==> src/rtl/imem_loader.sv <==
// Boot-time instruction-memory loader: takes a byte stream of COUNT, big-endian words
// and a trailing XOR checksum, writes the words to imem and releases the CPU on success.
module imem_loader #(
  parameter int ADDR_WIDTH = 8,
  parameter int BASE_ADDR  = 0
) (
  input  logic                  clock,
  input  logic                  reset,
  input  logic [7:0]            in_data,
  input  logic                  in_valid,
  output logic                  in_ready,
  output logic                  wr_en,
  output logic [ADDR_WIDTH-1:0] wr_addr,
  output logic [31:0]           wr_data,
  output logic                  cpu_hold,
  output logic                  done,
  output logic                  err
);

  typedef enum logic [2:0] {
    S_HDR_HI,
    S_HDR_LO,
    S_DATA,
    S_CHK,
    S_DONE,
    S_ERR
  } state_t;

  // Largest word count that still fits between BASE_ADDR and the top of imem.
  localparam logic [16:0]           LIMIT = 17'((1 << ADDR_WIDTH) - BASE_ADDR);
  localparam logic [ADDR_WIDTH-1:0] BASE  = ADDR_WIDTH'(BASE_ADDR);

  state_t r_state;
  state_t w_next;

  logic [7:0]            r_countHi;
  logic [15:0]           r_count;
  logic [1:0]            r_byteIdx;
  logic [15:0]           r_wordIdx;
  logic [7:0]            r_acc;
  logic [23:0]           r_word;
  logic                  r_wrEn;
  logic [ADDR_WIDTH-1:0] r_wrAddr;
  logic [31:0]           r_wrData;
  logic                  r_cpuHold;
  logic                  r_done;
  logic                  r_err;

  logic        w_accept;
  logic [15:0] w_count;
  logic        w_hdrTooBig;
  logic        w_wordDone;
  logic        w_lastWord;

  assign w_accept    = in_valid & in_ready;
  assign w_count     = {r_countHi, in_data};
  assign w_hdrTooBig = {1'b0, w_count} > LIMIT;
  assign w_wordDone  = (r_byteIdx == 2'd3);
  assign w_lastWord  = (r_wordIdx == (r_count - 16'd1));

  always_ff @(posedge clock) begin
    if (reset) begin
      r_state <= S_HDR_HI;
    end else begin
      r_state <= w_next;
    end
  end

  always_comb begin
    w_next   = r_state;
    in_ready = 1'b0;
    case (r_state)
      S_HDR_HI: begin
        in_ready = 1'b1;
        if (w_accept) w_next = S_HDR_LO;
      end
      S_HDR_LO: begin
        in_ready = 1'b1;
        if (w_accept) begin
          if (w_hdrTooBig)           w_next = S_ERR;
          else if (w_count == 16'd0) w_next = S_CHK;
          else                       w_next = S_DATA;
        end
      end
      S_DATA: begin
        in_ready = 1'b1;
        if (w_accept && w_wordDone && w_lastWord) w_next = S_CHK;
      end
      S_CHK: begin
        in_ready = 1'b1;
        if (w_accept) w_next = (in_data == r_acc) ? S_DONE : S_ERR;
      end
      S_DONE:  w_next = S_DONE;
      S_ERR:   w_next = S_ERR;
      default: w_next = S_ERR;
    endcase
  end

  // Status flags track the next state so they rise together with the terminal state.
  always_ff @(posedge clock) begin
    if (reset) begin
      r_countHi <= 8'd0;
      r_count   <= 16'd0;
      r_byteIdx <= 2'd0;
      r_wordIdx <= 16'd0;
      r_acc     <= 8'd0;
      r_word    <= 24'd0;
      r_wrEn    <= 1'b0;
      r_wrAddr  <= BASE;
      r_wrData  <= 32'd0;
      r_cpuHold <= 1'b1;
      r_done    <= 1'b0;
      r_err     <= 1'b0;
    end else begin
      r_wrEn    <= 1'b0;
      r_cpuHold <= (w_next != S_DONE);
      r_done    <= (w_next == S_DONE);
      r_err     <= (w_next == S_ERR);
      if (w_accept && (r_state != S_CHK)) begin
        r_acc <= r_acc ^ in_data;
      end
      if (w_accept) begin
        case (r_state)
          S_HDR_HI: r_countHi <= in_data;
          S_HDR_LO: r_count   <= w_count;
          S_DATA: begin
            r_word    <= {r_word[15:0], in_data};
            r_byteIdx <= r_byteIdx + 2'd1;
            if (w_wordDone) begin
              r_wrEn    <= 1'b1;
              r_wrData  <= {r_word, in_data};
              r_wrAddr  <= BASE + r_wordIdx[ADDR_WIDTH-1:0];
              r_wordIdx <= r_wordIdx + 16'd1;
            end
          end
          default: ;
        endcase
      end
    end
  end

  assign wr_en    = r_wrEn;
  assign wr_addr  = r_wrAddr;
  assign wr_data  = r_wrData;
  assign cpu_hold = r_cpuHold;
  assign done     = r_done;
  assign err      = r_err;

endmodule

==> config.mk <==
export PLATFORM = asap7
export DESIGN_NAME = imem_loader
export DESIGN_NICKNAME = d
export VERILOG_FILES = /design/src/rtl/imem_loader.sv
export SDC_FILE = /design/constraint.sdc
export NUM_CORES = 1
export LEC_CHECK = 0
export BUFFER_PORTS_ARGS = -buffer_cell BUFx2_ASAP7_75t_R
export CAP_MARGIN = 20
export CORE_ASPECT_RATIO = 0.8
export CORE_MARGIN = 1
export CORE_UTILIZATION = 54
export CORNER = TC
export CTS_CLUSTER_SIZE = 10
export DETAILED_ROUTE_END_ITERATION = 10
export GPL_TIMING_DRIVEN = 0
export HOLD_SLACK_MARGIN = 3.0
export PLACE_DENSITY = 0.78
export RECOVER_POWER = 25
export SLEW_MARGIN = 5
export SYNTH_ARGS = -nofsm -noshare
export SYNTH_HDL_FRONTEND = slang
export SYNTH_SLANG_ARGS = --single-unit
==> constraint.sdc <==
# times in ps, capacitances in fF
create_clock -name clock -period 330 [get_ports clock]
set_input_delay 49.5 -clock clock [delete_from_list [all_inputs] [get_ports clock]]
set_output_delay 49.5 -clock clock [all_outputs]
set_load 5 [all_outputs]
==> impl_metrics.env, run 1 <==
export IMPL_drt_initial_drc_count=204
export IMPL_synth_top_area_cell="DFFHQNx1"
export IMPL_core_area_um2=147.6
export IMPL_r2r_start="r_byteIdx[1]$_SDFFE_PP0P_"
export IMPL_synth_seq_area_share=0.4357
export IMPL_syn_area_um2=80.98
export IMPL_setup_violations=0
export IMPL_final_max_slew_viol_count=0
export IMPL_hold_slack_ps=11.51
export IMPL_grt_pass1_wl_um=2574
export IMPL_synthTopCellsByCount="DFFHQNx1, NAND2x1, OA211x2"
export IMPL_m3_wirelength_um=735
export IMPL_nets=701
export IMPL_routed_wl_um=1591
export IMPL_hp_start="in_valid"
export IMPL_synth_top_area_frac=0.4357
export IMPL_seq_area_um2=35.33
export IMPL_critical_path_cell_chain="OR2x2, OR5x1, BUFx3, OR5x1, OR5x1, XOR2x2, AND2x2"
export IMPL_vias=5686
export IMPL_grt_usage=0.09976
export IMPL_critPathLaunchType="flop"
export IMPL_rsz0062_at_grt="true"
export IMPL_path_class="reg2reg"
export IMPL_m2Wirelength_um=654
export IMPL_fin_util=0.6371
export IMPL_clockBufferDepth=2
export IMPL_syn2layout_area_growth_pct=16.08
export IMPL_routed_via_density=7.262
export IMPL_worst_path_stages=7
export IMPL_cp_required_ps=400
export IMPL_cts_htree_levels=4
export IMPL_cts_tree="built"
export IMPL_r2r_end="r_wordIdx[15]$_SDFFE_PP0P_"
export IMPL_max_stage_delay_ps=59
export IMPL_async_flop_share=0
export IMPL_finalHoldViolations=0
export IMPL_initial_core_util=0.5488
export IMPL_grt_max_degree=17
export IMPL_cts_root_buf="BUFx4"
export IMPL_routed_wl_m4_um=164
export IMPL_port_buffers=47
export IMPL_rows=40
export IMPL_crit_buf_inv=1
export IMPL_worstMarginPinSlew_ps=100.2
export IMPL_synth_seq_cells=121
export IMPL_slew_headroom=0.6869
export IMPL_avgSynthCellArea_um2=0.1332
export IMPL_syn_nets=619
export IMPL_r2r_cells=7
export IMPL_place_ws_ps=-29.78
export IMPL_avgRoutedWirePerCell_um=2.032
export IMPL_ys_warn_count=1
export IMPL_outcome="completed"
export IMPL_period_minus_slack_ps=324.5
export IMPL_yosysUniqueCellTypes=28
export IMPL_cpLargestDelayFamily="simple AND/OR/NAND/NOR gates"
export IMPL_crit_fanout=3
export IMPL_finalWorstSetupSlack_ps=5.539
export IMPL_dp_hpwl_um=1138
export IMPL_io_pins=56
export IMPL_clk_pin_slew_ps=14
export IMPL_numCtsBuffers=17
export IMPL_leakagePower_nw=93.83
export IMPL_multi_input_area_um2=39.07
export IMPL_drive_gt1_frac=0.4395
export IMPL_crit_top_cell="OR5x1"
export IMPL_die_area_um2=203.2
export IMPL_die_y_um=12.95
export IMPL_ant_nets=0
export IMPL_synthTopCellsByArea="DFFHQNx1, OA211x2, NAND2x1, INVx1, XOR2x2"
export IMPL_clock_latency_ps=85
export IMPL_drt_pass1_iterations=4
export IMPL_drc=0
export IMPL_synth_most_common_cell="DFFHQNx1"
export IMPL_maxCapViolCount=0
export IMPL_min_delay_path_depth=3
export IMPL_finClkSkew_ps=6.366
export IMPL_hp_class="in2reg"
export IMPL_critical_path_arrival_ps=395
export IMPL_fillers=693
export IMPL_routabilityCongestion=0.5762
export IMPL_syn_instance_count=608
export IMPL_diodes=0
export IMPL_r2r_setup_slack_ps=6
export IMPL_fin_crit_sh=0.9832
export IMPL_synth_main_ff_cell="DFFHQNx1"
export IMPL_ir_worst_vdd_uv=5862
export IMPL_hold_end="r_state[1]$_SDFF_PP0_"
export IMPL_grt_pass1_vias=5306
export IMPL_p_per_area_mw_per_mm2=12690
export IMPL_cts_sinks=121
export IMPL_end_kind="flop"
export IMPL_die_x_um=15.69
export IMPL_cp_slowest_cell="DFFHQNx1"
export IMPL_max_freq_mhz=3082
export IMPL_gr_total_overflow=0
[cells by family after synthesis]
family          count (synthesis)  share of synthesized area
simple gates                  185                     0.2110
compound gates                139                     0.1973
buf+inv                       127                    0.08462
flops                         121                     0.4357
xor+xnor                       36                    0.07130
[timing repair]
action                                  CTS  global route
endpoints found under the setup margin    7             7
hold endpoints to repair                  2             0
hold buffers                              2             0
resized for setup                         2             3
pin swaps                                 4             3
setup buffers                            14             0
[worst reg2reg max path, stage by stage, from the launching register on]
cell,delay [ps]
DFFHQNx1,59
OR2x2,29
OR5x1,46
BUFx3,22
OR5x1,51
OR5x1,49
XOR2x2,37
AND2x2,19
[final cells by class]
cell class | count | share of cell area
Buffer | 44 | 0.03443
Tap cell | 80 | 0.02482
Sequential cell | 121 | 0.3758
Inverter | 83 | 0.03862
Multi-Input combinational cell | 360 | 0.4157
Clock inverter | 2 | 0.001861
Clock buffer | 30 | 0.05770
Timing Repair Buffer | 63 | 0.05103
[layer usage]
metal	part of all wire	vias to the layer above	global-route usage
M3	0.46	360	0.1854
M5	0.023	0	0.02784
M4	0.10	50	0.03911
M6	0	0	0
M2	0.41	3059	0.2380
M7	0	-	0
M1	-	2217	-
[flip-flops by register name, indices dropped and copies added, names as in the netlist]
signal and flops:
cpu_hold 1, done 1, err 1, r_acc 8
r_byteIdx 2, r_count 16, r_countHi 8, r_state 3
r_word 24, r_wordIdx 16, wr_addr 8, wr_data 32
wr_en 1
[worst max path at each step]
stage / slack [ps] / to / from
finish: 6 / r_wordIdx[15]$_SDFFE_PP0P_ / r_byteIdx[1]$_SDFFE_PP0P_
global route: -5 / r_wordIdx[15]$_SDFFE_PP0P_ / r_byteIdx[1]$_SDFFE_PP0P_
CTS: -1 / r_wordIdx[15]$_SDFFE_PP0P_ / r_state[2]$_SDFF_PP0_
detailed placement: -30 / r_wordIdx[15]$_SDFFE_PP0P_ / r_wordIdx[0]$_SDFFE_PP0P_
global placement: -27 / r_wordIdx[15]$_SDFFE_PP0P_ / r_wordIdx[0]$_SDFFE_PP0P_
floorplan: -9 / r_wordIdx[15]$_SDFFE_PP0P_ / r_state[2]$_SDFF_PP0_
[placed cells by master, fill, tap and decap left out, types with 5 or more instances in the layout]
cell type,n
AND2x2,15
AND3x1,26
AND4x1,13
AND5x1,6
AO21x1,16
AOI21x1,10
BUFx10,21
BUFx2,96
BUFx3,16
DFFHQNx1,118
INVx1,83
NAND2x1,90
OA211x2,89
OA21x2,12
OAI21x1,6
OR2x2,9
OR3x1,10
OR4x1,5
XNOR2x2,14
XOR2x2,22
[report_power, final]
| part | internal [mW] | total [mW] | switching (mW) |
|---|---|---|---|
| Sequential | 0.470 | 0.487 | 0.0168 |
| Combinational | 0.105 | 0.198 | 0.0926 |
| Clock | 0.333 | 0.508 | 0.175 |
[per-stage QoR]
step	total power [mW]	cells	cell area (µm²)	setup TNS [ps]
global route	1.221	783	94.00	-5.290
global placement	0.6847	735	86.75	-113.0
CTS	1.192	783	93.75	-1.313
detailed placement	0.6881	735	86.75	-126.9
finish	1.193	783	94.00	0
floorplan	0.6670	608	80.99	-12.29
No activity file was read; power rests on OpenSTA's default activity.
==> run 2: changes to the inputs <==
--- a/config.mk
+++ b/config.mk
@@ -9,13 +9,13 @@
 export CAP_MARGIN = 20
 export CORE_ASPECT_RATIO = 0.8
 export CORE_MARGIN = 1
-export CORE_UTILIZATION = 54
+export CORE_UTILIZATION = 30
 export CORNER = TC
 export CTS_CLUSTER_SIZE = 10
 export DETAILED_ROUTE_END_ITERATION = 10
 export GPL_TIMING_DRIVEN = 0
 export HOLD_SLACK_MARGIN = 3.0
-export PLACE_DENSITY = 0.78
+export PLACE_DENSITY = 0.5
 export RECOVER_POWER = 25
 export SLEW_MARGIN = 5
 export SYNTH_ARGS = -nofsm -noshare
==> run 2 against run 1 <==
Effect of this change: cell area increased by 2.3%; global-route usage is 3.5 points lower; sequential cell count stayed put; critical path type unchanged; worst setup slack worse by 1.8 ps; cell count up 4.7%.
==> impl_metrics.env, run 2 (synthesized netlist as in run 1, its figures left out) <==
export IMPL_outcome="completed"
export IMPL_cpLargestDelayFamily="simple AND/OR/NAND/NOR gates"
export IMPL_p_per_area_mw_per_mm2=13060
export IMPL_avgRoutedWirePerCell_um=2.195
export IMPL_min_delay_path_depth=3
export IMPL_period_minus_slack_ps=326.3
export IMPL_routed_via_density=6.980
export IMPL_largest_reg_flops=32
export IMPL_critPathLaunchType="flop"
export IMPL_crit_buf_inv=0
export IMPL_die_area_um2=340.0
export IMPL_startpoint="r_wordIdx[1]$_SDFFE_PP0P_"
export IMPL_cts_sinks=121
export IMPL_crit_fanout=5
export IMPL_grt_max_degree=17
export IMPL_ant_nets=0
export IMPL_r2r_start="r_wordIdx[1]$_SDFFE_PP0P_"
export IMPL_cts_tree="built"
export IMPL_port_buffers=47
export IMPL_fin_crit_sh=0.9888
export IMPL_finalWorstSetupSlack_ps=3.700
export IMPL_max_stage_delay_ps=61
export IMPL_grt_use_m3=0.1155
export IMPL_initial_core_util=0.3034
export IMPL_io_pins=56
export IMPL_critical_path_arrival_ps=396
export IMPL_slew_headroom=0.6937
export IMPL_leakagePower_nw=96.43
export IMPL_syn2layout_area_growth_pct=18.80
export IMPL_fillers=1252
export IMPL_critical_path_cell_chain="OR2x2, OR5x1, OR5x1, OR5x1, XOR2x2, AND2x2"
export IMPL_r2r_cells=6
export IMPL_diodes=0
export IMPL_clock_latency_ps=85
export IMPL_place_ws_ps=-32.51
export IMPL_cts_htree_levels=4
export IMPL_cp_required_ps=400
export IMPL_path_class="reg2reg"
export IMPL_rsz0062_at_grt="true"
export IMPL_r2r_setup_slack_ps=4
export IMPL_end_kind="flop"
export IMPL_grt_usage=0.06481
export IMPL_gr_total_overflow=0
export IMPL_p_total_mw=1.257
export IMPL_final_common_cell="DFFHQNx1"
export IMPL_finalInstanceArea_um2=96.20
export IMPL_r2r_end="r_wordIdx[15]$_SDFFE_PP0P_"
export IMPL_final_cell_mix="DFFHQNx1, BUFx2, NAND2x1"
export IMPL_maxCapViolCount=0
export IMPL_finalHoldViolations=0
export IMPL_gr_usage_m2=0.1658
export IMPL_core_area_um2=266.9
export IMPL_finClkSkew_ps=5.939
export IMPL_hp_class="in2reg"
export IMPL_cts_root_buf="BUFx4"
export IMPL_clockBufferDepth=2
export IMPL_dp_hpwl_um=1299
export IMPL_drive_gt1_frac=0.4480
export IMPL_max_freq_mhz=3065
export IMPL_numCtsBuffers=17
export IMPL_nets=710
export IMPL_grt_pass1_vias=5291
export IMPL_drt_initial_drc_count=135
export IMPL_routed_wl_um=1800
export IMPL_crit_top_cell="OR5x1"
export IMPL_drc=0
export IMPL_worst_path_stages=6
export IMPL_drt_pass1_iterations=4
export IMPL_grt_busiest_layer="M2"
export IMPL_setup_violations=0
export IMPL_dpl_cell_area_um2=87.57
export IMPL_ir_worst_vdd_uv=4719
export IMPL_fin_tns_setup_ps=0
export IMPL_hold_end="r_state[1]$_SDFF_PP0_"
export IMPL_die_x_um=20.37
export IMPL_worstMarginPinSlew_ps=98.02
export IMPL_use_m4=0.02066
export IMPL_die_y_um=16.69
export IMPL_routabilityCongestion=0.5513
export IMPL_fin_util=0.3604
export IMPL_clk_pin_slew_ps=14
export IMPL_rows=54
export IMPL_vias=5724
export IMPL_hp_start="in_valid"
export IMPL_cp_slowest_cell="OR5x1"
export IMPL_final_max_slew_viol_count=0
export IMPL_grt_pass1_wl_um=2769
## run 2: changes by cell type in the layout (fill, tap and decap cells not counted)
cell / before / now
BUFx24: 1 / 3
DFFHQNx2: 3 / 4
AND4x1: 13 / 12
BUFx2: 96 / 95
BUFx3: 16 / 23
BUFx10: 21 / 20
NAND2x1: 90 / 91
INVx5: 1 / 3
AND4x2: 0 / 1
DFFHQNx1: 118 / 117
NAND2x2: 1 / 0
## run 2: final cells by class
| class | instances | area [µm²] | area share |
|---|---|---|---|
| Inverter | 83 | 3.630 | 0.03774 |
| Sequential cell | 121 | 35.34 | 0.3674 |
| Clock inverter | 4 | 0.3791 | 0.003941 |
| Multi-Input combinational cell | 360 | 39.03 | 0.4057 |
| Timing Repair Buffer | 73 | 5.642 | 0.05865 |
| Buffer | 43 | 3.149 | 0.03274 |
| Tap cell | 108 | 3.149 | 0.03274 |
| Clock buffer | 28 | 5.876 | 0.06108 |
## run 2: worst max-delay path by stage
stage	endpoint	slack, ps
2_1_floorplan	r_wordIdx[15]$_SDFFE_PP0P_	-9
3_5_place_dp	r_wordIdx[15]$_SDFFE_PP0P_	-33
6_report	r_wordIdx[15]$_SDFFE_PP0P_	4
3_3_place_gp	r_wordIdx[15]$_SDFFE_PP0P_	-31
5_1_grt	r_wordIdx[15]$_SDFFE_PP0P_	-8
4_1_cts	r_wordIdx[15]$_SDFFE_PP0P_	-8
## run 2: power breakdown
group | internal [mW] | total (mW) | switching, mW
clock | 0.376 | 0.564 | 0.188
combinational | 0.111 | 0.205 | 0.0945
sequential | 0.470 | 0.487 | 0.0175
total | 0.956 | 1.26 | 0.300
## run 2: per-stage QoR
step,hold WS (ps),instances
floorplan,44.21,608
global placement,72.20,763
detailed placement,72.62,763
CTS,7.727,811
global route,9.736,820
finish,12.60,820
## run 2: timing repair
| action | 4_1_cts | 5_1_grt |
|---|---|---|
| pin swaps | 5 | 7 |
| endpoints found under the hold margin | 2 | 0 |
| hold buffers | 2 | 0 |
| endpoints found under the setup margin | 7 | 5 |
| gates cloned | 0 | 0 |
| setup buffers | 14 | 10 |
| resized for setup | 6 | 1 |
## run 2: worst min-delay path, cell delays in order
cell and delay, ps:
BUFx2 20, AO21x1 21, AND4x1 17
## run 2: per-layer routing
layer | wire length, µm | part of all wire
M7 | 0 | 0
M6 | 0 | 0
M5 | 35 | 0.019
M4 | 129 | 0.072
M3 | 802 | 0.45
M2 | 833 | 0.46
==> run 3: changes to the inputs <==
--- a/config.mk
+++ b/config.mk
@@ -15,7 +15,7 @@
 export DETAILED_ROUTE_END_ITERATION = 10
 export GPL_TIMING_DRIVEN = 0
 export HOLD_SLACK_MARGIN = 3.0
-export PLACE_DENSITY = 0.5
+export PLACE_DENSITY_LB_ADDON = 0.2
 export RECOVER_POWER = 25
 export SLEW_MARGIN = 5
 export SYNTH_ARGS = -nofsm -noshare
==> run 3 against run 2 <==
Effect of this change: clock-buffer cell count fell by 4; sequential cell count did not move; hold slack got worse by 2.4 ps; power rose by 0.51%; die area did not move; register-to-register slack improved by 8 ps; sequential share of layout area fell by 0.076 points; worst setup slack improved by 7.7 ps; global-route usage barely moved; critical path depth did not move; cell area rose by 0.17%; first-iteration DRC count rose by 18%; critical path type unchanged.
==> impl_metrics.env, run 3 (synthesized netlist as in run 1, its figures left out) <==
export IMPL_outcome="completed"
export IMPL_r2r_end="r_wordIdx[15]$_SDFFE_PP0P_"
export IMPL_syn2layout_area_growth_pct=19.00
export IMPL_stdcell_count=819
export IMPL_drt_initial_drc_count=159
export IMPL_rsz0062_at_grt="false"
export IMPL_dp_hpwl_um=1290
export IMPL_max_stage_delay_ps=58
export IMPL_final_common_cell="DFFHQNx1"
export IMPL_p_total_mw=1.263
export IMPL_hp_class="in2reg"
export IMPL_clockBufferDepth=2
export IMPL_io_pins=56
export IMPL_core_area_um2=266.9
export IMPL_cts_sinks=121
export IMPL_crit_buf_inv=0
export IMPL_slew_headroom=0.6802
export IMPL_clk_pin_slew_ps=15
export IMPL_setup_violations=0
export IMPL_r2r_cells=6
export IMPL_numCtsBuffers=17
export IMPL_worst_path_stages=6
export IMPL_min_delay_path_depth=3
export IMPL_dp_cells=763
export IMPL_drive_gt1_frac=0.4459
export IMPL_r2r_setup_slack_ps=11
export IMPL_cp_required_ps=401
export IMPL_crit_fanout=4
export IMPL_critical_path_cell_chain="OR2x2, OR5x1, OR5x1, OR5x1, XOR2x2, AND2x2"
export IMPL_initial_core_util=0.3034
export IMPL_vias=5620
export IMPL_cts_root_buf="BUFx4"
export IMPL_path_class="reg2reg"
export IMPL_clock_latency_ps=85
export IMPL_cts_tree="built"
export IMPL_finalHoldViolations=0
export IMPL_ant_nets=0
export IMPL_rows=54
export IMPL_hp_start="in_valid"
export IMPL_grt_usage=0.06479
export IMPL_r2r_start="r_wordIdx[1]$_SDFFE_PP0P_"
export IMPL_finalWorstSetupSlack_ps=11.36
export IMPL_largest_reg_flops=32
export IMPL_grt_pass1_wl_um=2734
export IMPL_cts_htree_levels=4
export IMPL_hold_end="r_state[1]$_SDFF_PP0_"
export IMPL_critPathLaunchType="flop"
export IMPL_final_max_slew_viol_count=0
export IMPL_cp_slowest_cell="OR5x1"
export IMPL_leakagePower_nw=96.29
export IMPL_gr_total_overflow=0
export IMPL_max_freq_mhz=3138
export IMPL_p_per_area_mw_per_mm2=13110
export IMPL_grt_max_degree=17
export IMPL_routed_via_density=6.862
export IMPL_ir_worst_vdd_uv=3741
export IMPL_die_area_um2=340.0
export IMPL_place_ws_ps=-33.35
export IMPL_cpLargestDelayFamily="simple AND/OR/NAND/NOR gates"
export IMPL_avgRoutedWirePerCell_um=2.193
export IMPL_grt_pass1_vias=5279
export IMPL_final_cell_mix="DFFHQNx1, BUFx2, NAND2x1"
export IMPL_finClkSkew_ps=5.907
export IMPL_crit_top_cell="OR5x1"
export IMPL_diodes=0
export IMPL_nets=709
export IMPL_critical_path_arrival_ps=389
export IMPL_fin_util=0.3610
export IMPL_routabilityCongestion=0.5434
export IMPL_worstMarginPinSlew_ps=102.3
export IMPL_fin_crit_sh=0.9656
export IMPL_end_kind="flop"
export IMPL_period_minus_slack_ps=318.6
export IMPL_die_y_um=16.69
export IMPL_drc=0
export IMPL_maxCapViolCount=0
export IMPL_drt_pass1_iterations=3
export IMPL_port_buffers=47
export IMPL_die_x_um=20.37
export IMPL_routed_wl_um=1796
-- run 3: changes by cell type in the layout (fill, tap and decap cells not counted), sizes merged --
| cell | change |
|---|---|
| BUF | -5 |
| CKINVDC | +1 |
| INV | +3 |
-- run 3: repair_timing --
item,CTS,global route
setup buffers,15,8
pin swaps,5,5
hold endpoints to repair,2,0
hold buffers,2,0
gates resized for setup,4,2
setup endpoints to repair,7,5
-- run 3: layout make-up --
class	instances	area, µm²
Clock buffer	24	5.555
Fill cell	1250	170.5
Buffer	43	3.149
Clock inverter	8	0.9477
Timing Repair Buffer	72	5.570
Multi-Input combinational cell	360	39.03
Sequential cell	121	35.33
Tap cell	108	3.149
Inverter	83	3.630
-- run 3: worst reg2reg max path: stages (launching register included) --
cell and delay [ps]:
DFFHQNx1 53, OR2x2 30, OR5x1 57, OR5x1 59, OR5x1 51, XOR2x2 37
AND2x2 19
-- run 3: per-stage QoR --
| stage | TNS, ps | hold slack (ps) | area, µm² |
|---|---|---|---|
| after detailed placement | -152.4 | 72.60 | 87.57 |
| after global routing | 0 | 4.933 | 96.36 |
| after global placement | -139.4 | 72.68 | 87.57 |
| after floorplan | -12.29 | 44.21 | 80.99 |
| final | 0 | 10.17 | 96.36 |
| after CTS | -3.671 | 7.455 | 95.79 |
-- run 3: power by group --
part           switching (mW)  total (mW)  internal, mW
Clock                   0.201       0.570         0.369
Combinational          0.0949       0.207         0.112
Sequential             0.0173       0.487         0.469
-- run 3: how the worst max path moves through the flow --
stage,start,end,slack (ps)
finish,r_wordIdx[1]$_SDFFE_PP0P_,r_wordIdx[15]$_SDFFE_PP0P_,11
global route,r_wordIdx[1]$_SDFFE_PP0P_,r_wordIdx[15]$_SDFFE_PP0P_,2
CTS,r_wordIdx[0]$_SDFFE_PP0P_,r_wordIdx[15]$_SDFFE_PP0P_,-4
detailed placement,r_wordIdx[0]$_SDFFE_PP0P_,r_wordIdx[15]$_SDFFE_PP0P_,-33
global placement,r_wordIdx[0]$_SDFFE_PP0P_,r_wordIdx[15]$_SDFFE_PP0P_,-31
floorplan,r_state[2]$_SDFF_PP0_,r_wordIdx[15]$_SDFFE_PP0P_,-9
-- run 3: routing by layer --
metal	global-route usage	vias up	wire, µm
M6	0	0	0
M3	0.1143	258	794
M2	0.1617	3086	831
M4	0.02412	43	123
M1	-	2233	-
M5	0.01927	0	47
M7	0	-	0
